===== src/rtl/display_scheduler.sv =====
// Four-digit seven-segment scheduler: per-slot dead-time blanking, PWM brightness,
// per-digit masking and whole-display flash. Define HEX_DECODE_EN to show codes 10-15 as hex.
module display_scheduler #(
  parameter int REFRESH_DIV  = 100000,
  parameter int BLANK_CYCLES = 1000,
  parameter int FLASH_DIV    = 50000000
) (
  input  logic       clk_i,
  input  logic       rst_ni,
  input  logic [3:0] thousands_i,
  input  logic [3:0] hundreds_i,
  input  logic [3:0] tens_i,
  input  logic [3:0] ones_i,
  input  logic [3:0] blank_mask_i,
  input  logic [2:0] brightness_i,
  input  logic       flash_req_i,
  input  logic       colon_en_i,
  output logic [3:0] an_o,
  output logic [6:0] seg_o,
  output logic       dp_o
);

  localparam int CW = $clog2(REFRESH_DIV);
  localparam int FW = $clog2(FLASH_DIV);
  localparam int D8 = (REFRESH_DIV - BLANK_CYCLES) / 8;

  typedef enum logic {BLANK, DRIVE} state_e;

  state_e        state_q, state_d;
  logic [CW-1:0] cnt_q, cnt_d;
  logic [1:0]    idx_q, idx_d;
  logic          mask_q, mask_d;
  logic [2:0]    bright_q, bright_d;
  logic [FW-1:0] fcnt_q, fcnt_d;
  logic          flashOff_q, flashOff_d;
  logic [3:0]    an_q, an_d;
  logic [6:0]    seg_q, seg_d;
  logic          dp_q, dp_d;
  logic          slotWrap, slotStart;
  logic [3:0]    selDigit;
  logic [31:0]   kD, thr;

  function automatic logic [6:0] decode7(input logic [3:0] d);
    case (d)
      4'd0:    decode7 = 7'h40;
      4'd1:    decode7 = 7'h79;
      4'd2:    decode7 = 7'h24;
      4'd3:    decode7 = 7'h30;
      4'd4:    decode7 = 7'h19;
      4'd5:    decode7 = 7'h12;
      4'd6:    decode7 = 7'h02;
      4'd7:    decode7 = 7'h78;
      4'd8:    decode7 = 7'h00;
      4'd9:    decode7 = 7'h10;
`ifdef HEX_DECODE_EN
      4'd10:   decode7 = 7'h08;
      4'd11:   decode7 = 7'h03;
      4'd12:   decode7 = 7'h46;
      4'd13:   decode7 = 7'h21;
      4'd14:   decode7 = 7'h06;
      4'd15:   decode7 = 7'h0E;
`endif
      default: decode7 = 7'h7F;
    endcase
  endfunction

  // Slot timing, digit index, per-slot captured controls and flash timer.
  always_comb begin
    slotWrap  = (cnt_q == CW'(REFRESH_DIV - 1));
    slotStart = (cnt_q == '0);
    cnt_d     = slotWrap ? '0 : cnt_q + CW'(1);
    idx_d     = slotWrap ? idx_q + 2'd1 : idx_q;
    mask_d    = slotStart ? blank_mask_i[idx_q] : mask_q;
    bright_d  = slotStart ? brightness_i : bright_q;
    fcnt_d    = '0;
    flashOff_d = 1'b0;
    if (flash_req_i) begin
      if (fcnt_q == FW'(FLASH_DIV - 1)) begin
        fcnt_d     = '0;
        flashOff_d = ~flashOff_q;
      end else begin
        fcnt_d     = fcnt_q + FW'(1);
        flashOff_d = flashOff_q;
      end
    end
  end

  always_ff @(posedge clk_i or negedge rst_ni) begin
    if (!rst_ni) begin
      cnt_q      <= '0;
      idx_q      <= '0;
      mask_q     <= 1'b0;
      bright_q   <= '0;
      fcnt_q     <= '0;
      flashOff_q <= 1'b0;
    end else begin
      cnt_q      <= cnt_d;
      idx_q      <= idx_d;
      mask_q     <= mask_d;
      bright_q   <= bright_d;
      fcnt_q     <= fcnt_d;
      flashOff_q <= flashOff_d;
    end
  end

  always_ff @(posedge clk_i or negedge rst_ni) begin
    if (!rst_ni) state_q <= BLANK;
    else         state_q <= state_d;
  end

  always_comb begin
    state_d = state_q;
    case (state_q)
      BLANK:   if (cnt_d == CW'(BLANK_CYCLES)) state_d = DRIVE;
      DRIVE:   if (slotWrap) state_d = BLANK;
      default: state_d = BLANK;
    endcase
  end

  // Outputs are computed for the next counter value so the pins line up with it.
  always_comb begin
    case (idx_q)
      2'd0:    selDigit = ones_i;
      2'd1:    selDigit = tens_i;
      2'd2:    selDigit = hundreds_i;
      default: selDigit = thousands_i;
    endcase
    seg_d = seg_q;
    dp_d  = dp_q;
    if (slotStart) begin
      seg_d = decode7(selDigit);
      dp_d  = ~((idx_q == 2'd2) && colon_en_i);
    end
    kD   = 32'(cnt_d) - 32'(BLANK_CYCLES);
    thr  = (32'(bright_d) + 32'd1) * 32'(D8);
    an_d = 4'hF;
    if (state_d == DRIVE && !mask_d && !flashOff_d && kD < thr) an_d[idx_q] = 1'b0;
  end

  always_ff @(posedge clk_i or negedge rst_ni) begin
    if (!rst_ni) begin
      an_q  <= 4'hF;
      seg_q <= 7'h7F;
      dp_q  <= 1'b1;
    end else begin
      an_q  <= an_d;
      seg_q <= seg_d;
      dp_q  <= dp_d;
    end
  end

  assign an_o  = an_q;
  assign seg_o = seg_q;
  assign dp_o  = dp_q;

endmodule


===== config.mk =====
export PLATFORM = asap7
export DESIGN_NAME = display_scheduler
export DESIGN_NICKNAME = d
export VERILOG_FILES = /design/src/rtl/display_scheduler.sv
export SDC_FILE = /design/constraint.sdc
export NUM_CORES = 1
export LEC_CHECK = 0
export CORE_AREA = 1 1 12.4 12.6
export CORNER = WC
export DETAILED_ROUTE_END_ITERATION = 16
export DIE_AREA = 0 0 13.4 13.6
export DONT_BUFFER_PORTS = 1
export PLACE_DENSITY = 0.69
export SYNTH_ARGS = -nofsm -noshare
export SYNTH_HDL_FRONTEND = slang
export SYNTH_SLANG_ARGS = --single-unit

===== constraint.sdc =====
# times in ps, capacitances in fF
create_clock -name clk_i -period 675 [get_ports clk_i]
set_input_delay 33.75 -clock clk_i [delete_from_list [all_inputs] [get_ports clk_i]]
set_output_delay 33.75 -clock clk_i [all_outputs]
set_load 0.5 [all_outputs]

Word-level counts from Yosys, hierarchy flattened
Memory sizes are Yosys's and may differ from the RTL's. A register that Yosys moved wholly into a read port is not among the register bits.
Cells that the tools add are included.
{ "word_totals": {"input_bits": 27, "word_cells": 54, "register_bits": 56, "romBits": 112, "mem_bits_rw": 0, "latchBits": 0, "mem_count": 1} }
{ "op_classes": {"n_mux": 16, "div": 0, "eq_ne": 5, "magnitude_cmp": 3, "mul": 1, "bitwise_logic": 4, "shifts": 0, "n_reduce_logical": 10, "n_addsub": 5} }
{ "mem_list": {"columns": ["memory", "words", "word_bits", "rd", "rd_ports_with_merged_regs", "write_ports", "line_no", "text"], "rows": [
  ["(name not given)", 16, 7, 1, 1, 0, "44", "case (d)"]
]} }
{ "ops": {"columns": ["cell", "count"], "rows": [
  ["$mux W26", 2],
  ["$lt A32 B18 Y1", 1],
  ["$add A26 B1 Y26 const B", 1],
  ["$eq A26 B26 Y1 const B", 1],
  ["$mul A4 B14 Y18 const B", 1],
  ["$sub A17 B10 Y18 const B", 1],
  ["$add A17 B1 Y17 const B", 1],
  ["$eq A17 B10 Y1 const B", 1],
  ["$eq A17 B17 Y1 const B", 1],
  ["$logic_not A17 Y1", 1],
  ["$mux W17", 1],
  ["$pmux W4 S3", 1],
  ["$mux W1", 7],
  ["$logic_and A1 B1 Y1", 5],
  ["$add A3 B1 Y4 const B", 1],
  ["$mux W4", 1],
  ["$not A4 Y4", 1],
  ["$logic_not A1 Y1", 3],
  ["$lt A2 B3 Y1 const B", 1],
  ["$mux W3", 1],
  ["$not A1 Y1", 3],
  ["$add A2 B1 Y2 const B", 1],
  ["$bmux W1 S2", 1],
  ["$demux W1 S2", 1],
  ["other kinds (5)", 5]
]} }

Depth between registers and ports, before layout
Gate-level depths: netlist of the first run.
{ "logic_depth": {"ltp_word": 9, "depth_mapped": 13} }

Worst setup path after synthesis of the first run
No wires, ideal clock.
{ "synth_path": {"kind": "flip-flop to flip-flop", "startpoint": "reg fcnt_q[0]", "endpoint": "reg fcnt_q[24]", "setup_ps": 33.9, "path_stages_with_launch": 11, "required_time_ps": 641.1, "arrival_time_ps": 716.8, "synth_period_minus_slack_ps": 750.8, "path_buffers": 0, "path_slack_ps": -75.8, "cell_sequence": "DFFASRHQNx1 > OR5x1 > OR5x1 > OR3x1 > OR2x2 > OR3x1 > OR3x1 > OR3x1 > OR2x2 > XOR2x2 > AND2x2"} }
{ "synth_via": {"elab_chain_cells": 3} }
{ "synth_lines": {"columns": ["element", "line_no", "text"], "rows": [
  ["start, declared", "34", "logic [FW-1:0] fcnt_q, fcnt_d;"],
  ["start signal, assigned", "101", "fcnt_q <= fcnt_d;"],
  ["$add A26 B1 Y26 or $eq A26 B26 Y1 (tied branches)", "82, 78", null],
  ["$mux W26 *", "78", "if (fcnt_q == FW'(FLASH_DIV - 1)) begin"],
  ["$mux W26 *", "77", "if (flash_req_i) begin"],
  ["named net fcnt_d[24]", "34", null]
]} }
Mark *: on every way through the listed nets, which the timed path passes. The rest lies on a longest branch.
A chain may end at the register's enable or synchronous reset.

Final worst setup path of the first run
{ "layout_path": {"startpoint": "reg cnt_q[7]", "endpoint": "reg an_q[3] (netlist: an_o[3])"} }
{ "layout_via": {"elab_chain_cells": 9} }
{ "layout_lines": {"columns": ["element", "line_no", "text"], "rows": [
  ["start, declared", "30", "logic [CW-1:0] cnt_q, cnt_d;"],
  ["start signal, assigned", "97", "cnt_q <= cnt_d;"],
  ["parallel branches: the longest is 7 deep, another holds $lt A32 B18 Y1", null, null],
  ["$logic_and A1 B1 Y1 *", "137", "if (state_d == DRIVE && !mask_d && !flashOff_d && kD < thr) an_d[idx_q] = 1'b0;"],
  ["$mux W4 *", "137", null],
  ["named net an_d[3]", "36", "logic [3:0] an_q, an_d;"],
  ["end signal, assigned", "146", "an_q <= an_d;"],
  ["end, declared", "36", null]
]} }
Mark *: on every way through the listed nets, which the timed path passes.

==> results of run 1 <==
==> report_power, final <==
group / total [mW] / internal (mW) / switching [mW]
logic: 0.0196 / 0.00815 / 0.0107
registers: 0.0575 / 0.0564 / 0.000981
clock network: 0.0654 / 0.0309 / 0.0344
==> per-layer routing <==
layer  track usage [%]  part of all wire, %  routed length, um  vias up
M1                   -                    -                  -     1809
M4               2.044                  8.5                104       39
M7                   0                    0                  0        -
M3               17.80                   52                639      249
M6                   0                    0                  0        0
M5               2.962                  2.9                 36        0
M2               17.66                   36                447     2545
==> flip-flops by register name (all words and copies together), names as in the netlist <==
register    count
fcnt_q         26
cnt_q          17
seg_o           7
an_o            4
bright_q        3
idx_q           2
dp_o            1
flashOff_q      1
mask_q          1
state_q         1
==> cell usage in the layout, fill, tap and decap left out, types with 16 or more instances in the layout <==
cell type,synthesis,final
AND2x2,21,21
AND3x1,34,33
AO21x1,20,17
BUFx2,19,70
DFFASRHQNx1,63,63
INVx1,44,43
NAND2x1,43,42
OR2x2,22,22
OR3x1,30,30
TIEHIx1,1,63
XNOR2x2,16,16
==> cell type report <==
cell class	instances	area, um^2
Clock inverter	5	0.4811
Tap cell	84	2.449
Sequential cell	63	23.88
Clock buffer	11	1.298
Multi-Input combinational cell	331	35.98
Inverter	45	1.997
Tie cell	63	2.756
Fill cell	667	53.13
Timing Repair Buffer	84	6.619
==> path summary, 6_finish.rpt <==
kind	slack [ps]	to	depth (start not counted)
max	2	an_o[3]$_DFF_PN1_	11
min	4	mask_q$_DFF_PN0_	4
max reg2reg	2	an_o[3]$_DFF_PN1_	11
min reg2reg	82	seg_o[2]$_DFFE_PN1P_	1
max in group asynchronous	584	an_o[0]$_DFF_PN1_	3
min in group asynchronous	10	fcnt_q[21]$_DFF_PN0_	3
==> worst max-delay path, stage by stage (launching register included) <==
cell and delay, ps:
DFFASRHQNx1 109, BUFx6f 39, OR4x1 63, OR4x1 78
OR4x1 71, NAND3x1 37, AND2x2 40, AND5x1 62
AO21x2 36, NAND3x2 26, OR4x1 60, OA31x2 43
==> per-stage QoR <==
stage / hold slack (ps) / power, mW / std cells / TNS, ps
finish: 3.900 / 0.1425 / 686 / 0
global route: 1.628 / 0.1479 / 686 / -44.48
CTS: 1.533 / 0.1432 / 676 / 0
detailed placement: -3.993 / 0.07539 / 642 / -33.97
global placement: -3.503 / 0.07516 / 642 / -15.75
floorplan: -9.092 / 0.07367 / 523 / -285.2
==> logic make-up after synthesis <==
| kind of cell | share of synthesized area, % |
|---|---|
| AND/OR/NAND/NOR | 31.30 |
| AO/OA/AOI/OAI | 16.83 |
| buffers and inverters | 5.642 |
| flip-flops | 38.03 |
| XOR/XNOR | 7.917 |
| adder cells (fa/ha/maj) | 0.2090 |
| other | 0.06965 |
==> what timing repair did <==
action / 4_1_cts / 5_1_grt
hold buffers: 8 / 0
setup buffers: 10 / 10
endpoints found under the hold margin: 91 / 0
setup endpoints to repair: 4 / 5
pin swaps: 14 / 21
gates cloned: 0 / 0
==> flow_summary.json, run 1 <==
{
  "outcome": "completed",
  "post_drt_wl_per_cell_um": 1.789,
  "post-place-ws_ps": -8.685,
  "cts_tree": "built",
  "drive_gt1_share_pct": 37.54,
  "p_leak_nw": 866.9,
  "clock-sinks": 63,
  "drv_slew": 0,
  "ys_seq_area_share_pct": 38.03,
  "cts_max_path_buffers": 2,
  "hold_violations": 0,
  "min_from": "blank_mask_i[1]",
  "dieWidth_um": 13.40,
  "routed_wl_um": 1227,
  "synth_top_area_share_pct": 38.03,
  "worstPathArrival_ps": 759,
  "first_global_vias": 4234,
  "min_path_type": "input pin to flip-flop",
  "synthCells": 461,
  "cts_htree_levels": 3,
  "grt_setup_unrepaired": "true",
  "setup_slack_ps": 1.690,
  "area_growth_pct": 20.18,
  "start_util_pct": 48.83,
  "fin_util_pct": 58.68,
  "relSlewSlack_pct": 28.67,
  "hpwl_um": 935.3,
  "clock.fmax_mhz": 1485,
  "gp_congestion": 0.5556,
  "crit_path_max_fanout": 8,
  "synth_common_cells": "DFFASRHQNx1, INVx1, NAND2x1, AND3x1, OR3x1",
  "yosys.area.top_type": "DFFASRHQNx1",
  "numPortBuffers": 0,
  "drv_cap": 0,
  "coreArea_um2": 128.6,
  "die-area_um2": 182.2,
  "critPathKind": "flip-flop to flip-flop",
  "start_kind": "flip-flop",
  "grt_pass1_wl_um": 1932,
  "syn_area_per_cell_um2": 0.1362,
  "startpoint": "cnt_q[7]$_DFF_PN0_",
  "final-setup-viol-count": 0,
  "min_period_ps": 673.3,
  "fin_area_um2": 75.47,
  "vias_per_cell": 6.767,
  "ant_nets": 0,
  "vias": 4642,
  "rows": 42,
  "diodes": 0,
  "grt_max_degree": 64,
  "finClkSkew_ps": 6.044,
  "yosys_most_used_dff": "DFFASRHQNx1",
  "numCtsBuffers": 9,
  "ys_warn_count": 1,
  "synthArstFlopShare_pct": 100.0,
  "cts_root_buffer": "BUFx4",
  "critPathRequiredTime_ps": 761,
  "track_usage_pct": 8.319,
  "nNetsFinal": 624,
  "synthTopCellsByArea": "DFFASRHQNx1, NAND2x1, AND3x1",
  "grt_overflow": 0,
  "synth.cell_area_um2": 62.80,
  "placed_area_um2": 70.87,
  "synth-seq-cells": 63,
  "vdd.ir_drop.worst_mv": 0.7291,
  "worst_pin_slew_ps": 228.3,
  "yosysMostFrequentCell": "DFFASRHQNx1",
  "clk_pin_slew_ps": 34,
  "clock_latency_ps": 93,
  "post-route-drc-count": 0,
  "fp.dieH_um": 13.60,
  "ios": 39,
  "cp-end-kind": "flip-flop",
  "worstReg2RegStart": "cnt_q[7]$_DFF_PN0_",
  "fin_crit_sh_pct": 99.75,
  "power-per-cell-area_nw_per_um2": 1888,
  "synth_cell_types": 33,
  "drtIter0Drc": 102,
  "drt_pass1_iterations": 4
}
Power figures use the tool's default switching activity.
==> run 2, diff against run 1 <==
--- a/config.mk
+++ b/config.mk
@@ -10,6 +10,8 @@
 export DETAILED_ROUTE_END_ITERATION = 16
 export DIE_AREA = 0 0 13.4 13.6
 export DONT_BUFFER_PORTS = 1
+export HOLD_SLACK_MARGIN = 2.0
+export MAX_ROUTING_LAYER = M5
 export PLACE_DENSITY = 0.69
 export SYNTH_ARGS = -nofsm -noshare
 export SYNTH_HDL_FRONTEND = slang
==> flow_summary.json, run 2 (same netlist as run 1, synthesis figures left out) <==
{
  "outcome": "finished, violations left",
  "violations": "negative setup slack",
  "grt_max_degree": 64,
  "m4_wirelength_um": 98,
  "vias": 4591,
  "clock-sinks": 63,
  "numPortBuffers": 0,
  "fin_area_um2": 75.07,
  "top_register": "fcnt_q",
  "start_kind": "flip-flop",
  "p_leak_nw": 856.5,
  "num-fill-cells": 674,
  "worstReg2RegStart": "cnt_q[7]$_DFF_PN0_",
  "fin_util_pct": 58.38,
  "critPathRequiredTime_ps": 760,
  "hold_violations": 0,
  "hold_slack_ps": 5.968,
  "setup_slack_ps": -0.5571,
  "finClkSkew_ps": 7.502,
  "fin_crit_sh_pct": 100.1,
  "relSlewSlack_pct": 27.66,
  "ant_nets": 0,
  "top_layer_used": "M5",
  "cts_max_path_buffers": 2,
  "fp.dieH_um": 13.60,
  "grt_setup_unrepaired": "true",
  "clock_latency_ps": 94,
  "grt_pass1_wl_um": 1964,
  "coreArea_um2": 128.6,
  "min_from": "blank_mask_i[3]",
  "cts_tree": "built",
  "post-route-drc-count": 0,
  "drv_cap": 0,
  "reg2regPathDepth": 12,
  "power_mw": 0.1383,
  "cts_root_buffer": "BUFx4",
  "largest_reg_flops": 26,
  "hold_depth": 4,
  "area_growth_pct": 19.55,
  "critPathKind": "flip-flop to flip-flop",
  "whs_endpoint": "mask_q$_DFF_PN0_",
  "clk_pin_slew_ps": 36,
  "numCtsBuffers": 9,
  "start_util_pct": 48.83,
  "drtIter0Drc": 105,
  "nNetsFinal": 621,
  "r2r_slack_ps": -0.6,
  "vias_per_cell": 6.722,
  "grt_overflow": 0,
  "final_cell_mix": "BUFx2, DFFASRHQNx1, TIEHIx1",
  "setup_tns_ps": -0.9689,
  "clock.fmax_mhz": 1480,
  "ios": 39,
  "multiInputGateArea_um2": 36.06,
  "diodes": 0,
  "post_drt_wl_per_cell_um": 1.788,
  "rows": 42,
  "drt-m2-wl_um": 452,
  "hpwl_um": 925.7,
  "dieWidth_um": 13.40,
  "crit_path_max_fanout": 4,
  "placed_area_um2": 70.87,
  "layout_commonest_cell": "BUFx2",
  "wl_m3_um": 632,
  "first_global_vias": 4240,
  "routed_wl_um": 1221,
  "min_path_type": "input pin to flip-flop",
  "cts_htree_levels": 3,
  "drt_pass1_iterations": 3,
  "gp_congestion": 0.5996,
  "drv_slew": 0,
  "seq_area_um2": 23.88,
  "track_usage_pct": 10.93,
  "worst_pin_slew_ps": 231.5,
  "worstPathArrival_ps": 761,
  "drive_gt1_share_pct": 37.23,
  "power-per-cell-area_nw_per_um2": 1842,
  "vdd.ir_drop.worst_mv": 0.7698,
  "r2r_end": "an_o[0]$_DFF_PN1_",
  "min_period_ps": 675.6,
  "final-setup-viol-count": 2,
  "cp-end-kind": "flip-flop",
  "die-area_um2": 182.2
}
run 2: changes by cell type in the layout (fill, tap and decap cells not counted), sizes merged:
| cell | previous run | this run |
|---|---|---|
| BUF | 95 | 91 |
| INV | 50 | 51 |
run 2: worst max-delay path, cell delays in order, from the launching register on:
cell and delay [ps]:
DFFASRHQNx1 97, BUFx3 35, AND4x1 55, BUFx3 34, NAND3x1 20, OR3x1 55
AO33x2 64, OR4x1 57, OA211x2 59, OA21x2 38, OR4x1 62, AND5x2 52
OA31x2 39
run 2: how the worst max path moves through the flow:
| stage | startpoint | end | slack [ps] |
|---|---|---|---|
| after detailed placement | cnt_q[7]$_DFF_PN0_ | an_o[1]$_DFF_PN1_ | -11 |
| final | cnt_q[7]$_DFF_PN0_ | an_o[0]$_DFF_PN1_ | -0.6 |
| after global routing | cnt_q[1]$_DFF_PN0_ | an_o[0]$_DFF_PN1_ | -11 |
| after global placement | cnt_q[7]$_DFF_PN0_ | an_o[3]$_DFF_PN1_ | -6 |
| after floorplan | fcnt_q[1]$_DFF_PN0_ | fcnt_q[24]$_DFF_PN0_ | -65 |
| after CTS | cnt_q[1]$_DFF_PN0_ | an_o[0]$_DFF_PN1_ | 0.5 |
run 2: what timing repair did:
action / in CTS / in global routing
setup buffers: 8 / 8
endpoints found under the hold margin: 92 / 0
endpoints found under the setup margin: 4 / 5
pin swaps: 6 / 18
hold buffers: 9 / 0
run 2: through the flow:
| stage | setup WS [ps] | cells |
|---|---|---|
| 2_1_floorplan | -65.26 | 523 |
| 3_3_place_gp | -5.836 | 642 |
| 3_5_place_dp | -11.38 | 642 |
| 4_1_cts | 0.4671 | 675 |
| 5_1_grt | -10.94 | 683 |
| 6_report | -0.5571 | 683 |
run 2: power by group:
part,switching (mW),leakage (nW),total (mW),internal (mW)
logic,0.0107,697,0.0195,0.00814
clock network,0.0348,27.0,0.0612,0.0264
registers,0.000970,133,0.0575,0.0564
run 2: area by class of cell:
cell class | instances | area share (%)
Timing Repair Buffer | 81 | 8.409
Clock inverter | 6 | 0.7186
Tap cell | 84 | 3.263
Clock buffer | 10 | 1.457
Multi-Input combinational cell | 331 | 48.03
Sequential cell | 63 | 31.81
Tie cell | 63 | 3.671
Inverter | 45 | 2.641
run 2: routing by layer:
| metal | vias up | track usage [%] |
|---|---|---|
| M7 | - | - |
| M6 | 0 | - |
| M5 | 0 | 2.915 |
| M4 | 42 | 2.197 |
| M3 | 208 | 17.61 |
| M2 | 2538 | 18.09 |
| M1 | 1803 | - |
==> run 3, diff against run 2 <==
==> config.mk (replaced) <==
export PLATFORM = asap7
export DESIGN_NAME = display_scheduler
export DESIGN_NICKNAME = d
export VERILOG_FILES = /design/src/rtl/display_scheduler.sv
export SDC_FILE = /design/constraint.sdc
export NUM_CORES = 1
export LEC_CHECK = 0
export CAP_MARGIN = 20
export CELL_PAD_IN_SITES_DETAIL_PLACEMENT = 0
export CELL_PAD_IN_SITES_GLOBAL_PLACEMENT = 2
export CORE_AREA = 1 1 13.8 14
export CORNER = WC
export DETAILED_ROUTE_END_ITERATION = 16
export DIE_AREA = 0 0 14.8 15
export DONT_BUFFER_PORTS = 1
export HOLD_SLACK_MARGIN = 2.0
export MAX_ROUTING_LAYER = M5
export PLACE_DENSITY_LB_ADDON = 0.1
export SYNTH_ARGS = -nofsm -noshare
export SYNTH_HDL_FRONTEND = slang
export SYNTH_SLANG_ARGS = --single-unit
==> flow_summary.json, run 3 (same netlist as run 1, synthesis figures left out) <==
{
  "outcome": "completed",
  "vdd.ir_drop.worst_mv": 0.6317,
  "post_drt_wl_per_cell_um": 1.860,
  "area_growth_pct": 22.61,
  "drtIter0Drc": 99,
  "cts_root_buffer": "BUFx4",
  "nNetsFinal": 643,
  "worstReg2RegStart": "cnt_q[1]$_DFF_PN0_",
  "cts_tree": "built",
  "r2r_slack_ps": 2,
  "track_usage_pct": 9.829,
  "routed_wl_um": 1330,
  "rows": 47,
  "final_cell_mix": "BUFx2, DFFASRHQNx1, TIEHIx1",
  "grt_overflow": 0,
  "hpwl_um": 1004,
  "start_util_pct": 38.83,
  "clk_pin_slew_ps": 36,
  "power-per-cell-area_nw_per_um2": 1816,
  "hold_violations": 0,
  "fin_crit_sh_pct": 99.66,
  "die-area_um2": 222.0,
  "ios": 39,
  "diodes": 0,
  "num-fill-cells": 887,
  "final-setup-viol-count": 0,
  "numCtsBuffers": 9,
  "fp.dieH_um": 15,
  "min_path_type": "input pin to flip-flop",
  "crit_end": "an_o[1]$_DFF_PN1_",
  "crit_path_max_fanout": 6,
  "grt_setup_unrepaired": "true",
  "clock_latency_ps": 93,
  "cts_max_path_buffers": 2,
  "drv_cap": 0,
  "instances_no_fill": 715,
  "finClkSkew_ps": 6.497,
  "dieWidth_um": 14.80,
  "layout_commonest_cell": "BUFx2",
  "fin_area_um2": 77.00,
  "grt_pass1_wl_um": 2121,
  "drv_slew": 0,
  "clock-sinks": 63,
  "drive_gt1_share_pct": 39.45,
  "reg2regPathDepth": 13,
  "startpoint": "cnt_q[1]$_DFF_PN0_",
  "critPathRequiredTime_ps": 739,
  "p_leak_nw": 899.9,
  "drt_pass1_iterations": 4,
  "top_register": "fcnt_q",
  "gp_congestion": 0.6357,
  "cp-end-kind": "flip-flop",
  "dp.cells": 673,
  "largest_reg_flops": 26,
  "placed_area_um2": 72.77,
  "post-route-drc-count": 0,
  "worstPathArrival_ps": 737,
  "grt_max_degree": 63,
  "wl_m3_um": 653,
  "coreArea_um2": 161.7,
  "min_period_ps": 672.7,
  "clock.fmax_mhz": 1486,
  "m4_wirelength_um": 91,
  "multiInputGateArea_um2": 35.94,
  "worst_pin_slew_ps": 238.1,
  "ant_nets": 0,
  "numPortBuffers": 0,
  "relSlewSlack_pct": 25.58,
  "critPathKind": "flip-flop to flip-flop",
  "r2r_end": "an_o[1]$_DFF_PN1_",
  "seq_area_um2": 23.88,
  "vias": 4749,
  "cts_htree_levels": 3,
  "vias_per_cell": 6.642,
  "start_kind": "flip-flop",
  "drt-m2-wl_um": 551,
  "first_global_vias": 4404
}
[run 3: per-stage QoR]
step	utilization, %	setup TNS, ps	power [mW]	hold slack (ps)	setup WS, ps
final	47.61	0	0.1398	7.797	2.276
after global routing	47.61	-83.02	0.1455	2.675	-18.61
after CTS	47.47	-0.3464	0.1412	3.069	-0.3464
after detailed placement	45.00	-66.51	0.07582	1.481	-17.45
after global placement	45.00	-24.14	0.07563	3.318	-6.169
after floorplan	-	-285.2	0.07367	-9.092	-65.26
[run 3: power breakdown]
part | leakage [nW] | internal (mW) | switching (mW)
Clock | 27.0 | 0.0265 | 0.0358
Sequential | 133 | 0.0564 | 0.000937
Combinational | 740 | 0.00834 | 0.0109
Total | 900 | 0.0912 | 0.0477
[run 3: worst min-delay path by stage]
stage	start	end	slack, ps	depth (start not counted)
floorplan	rst_ni	an_o[0]$_DFF_PN1_	-9	0
global placement	rst_ni	an_o[3]$_DFF_PN1_	3	0
detailed placement	rst_ni	an_o[2]$_DFF_PN1_	1	0
CTS	brightness_i[2]	bright_q[2]$_DFF_PN0_	3	3
global route	brightness_i[2]	bright_q[2]$_DFF_PN0_	3	3
finish	brightness_i[2]	bright_q[2]$_DFF_PN0_	8	3
[run 3: routing by layer]
layer / GRT usage [%] / up-vias / part of all wire, %
M1: - / 1847 / -
M2: 17.43 / 2685 / 41
M3: 14.83 / 182 / 49
M4: 2.213 / 35 / 6.8
M5: 2.488 / 0 / 2.5
M6: - / 0 / 0
M7: - / - / 0
[run 3: cell type report]
class | count | area share, %
well taps | 94 | 3.560
inverters | 45 | 2.594
repair buffers | 103 | 10.45
multi-input cells | 331 | 46.68
clock inverters | 6 | 0.7006
flip-flops and latches | 63 | 31.02
clock buffers | 10 | 1.420
tie cells | 63 | 3.579
[run 3: critical path, cell delays in order (launching register included)]
cell and delay, ps:
DFFASRHQNx1 97, BUFx3 35, AND4x1 48, AND3x2 63, BUFx6f 34, AND4x1 45, AO21x1 29, BUFx2 39
OR2x2 36, AO32x1 39, OA31x2 40, OR4x1 29, AND5x2 58, OA31x2 49
[run 3: repair_timing]
action                                 in CTS  in global routing
setup endpoints to repair                   4                  5
hold buffers                               13                  0
setup buffers                              11                  2
pin swaps                                  18                  8
endpoints found under the hold margin      92                  0
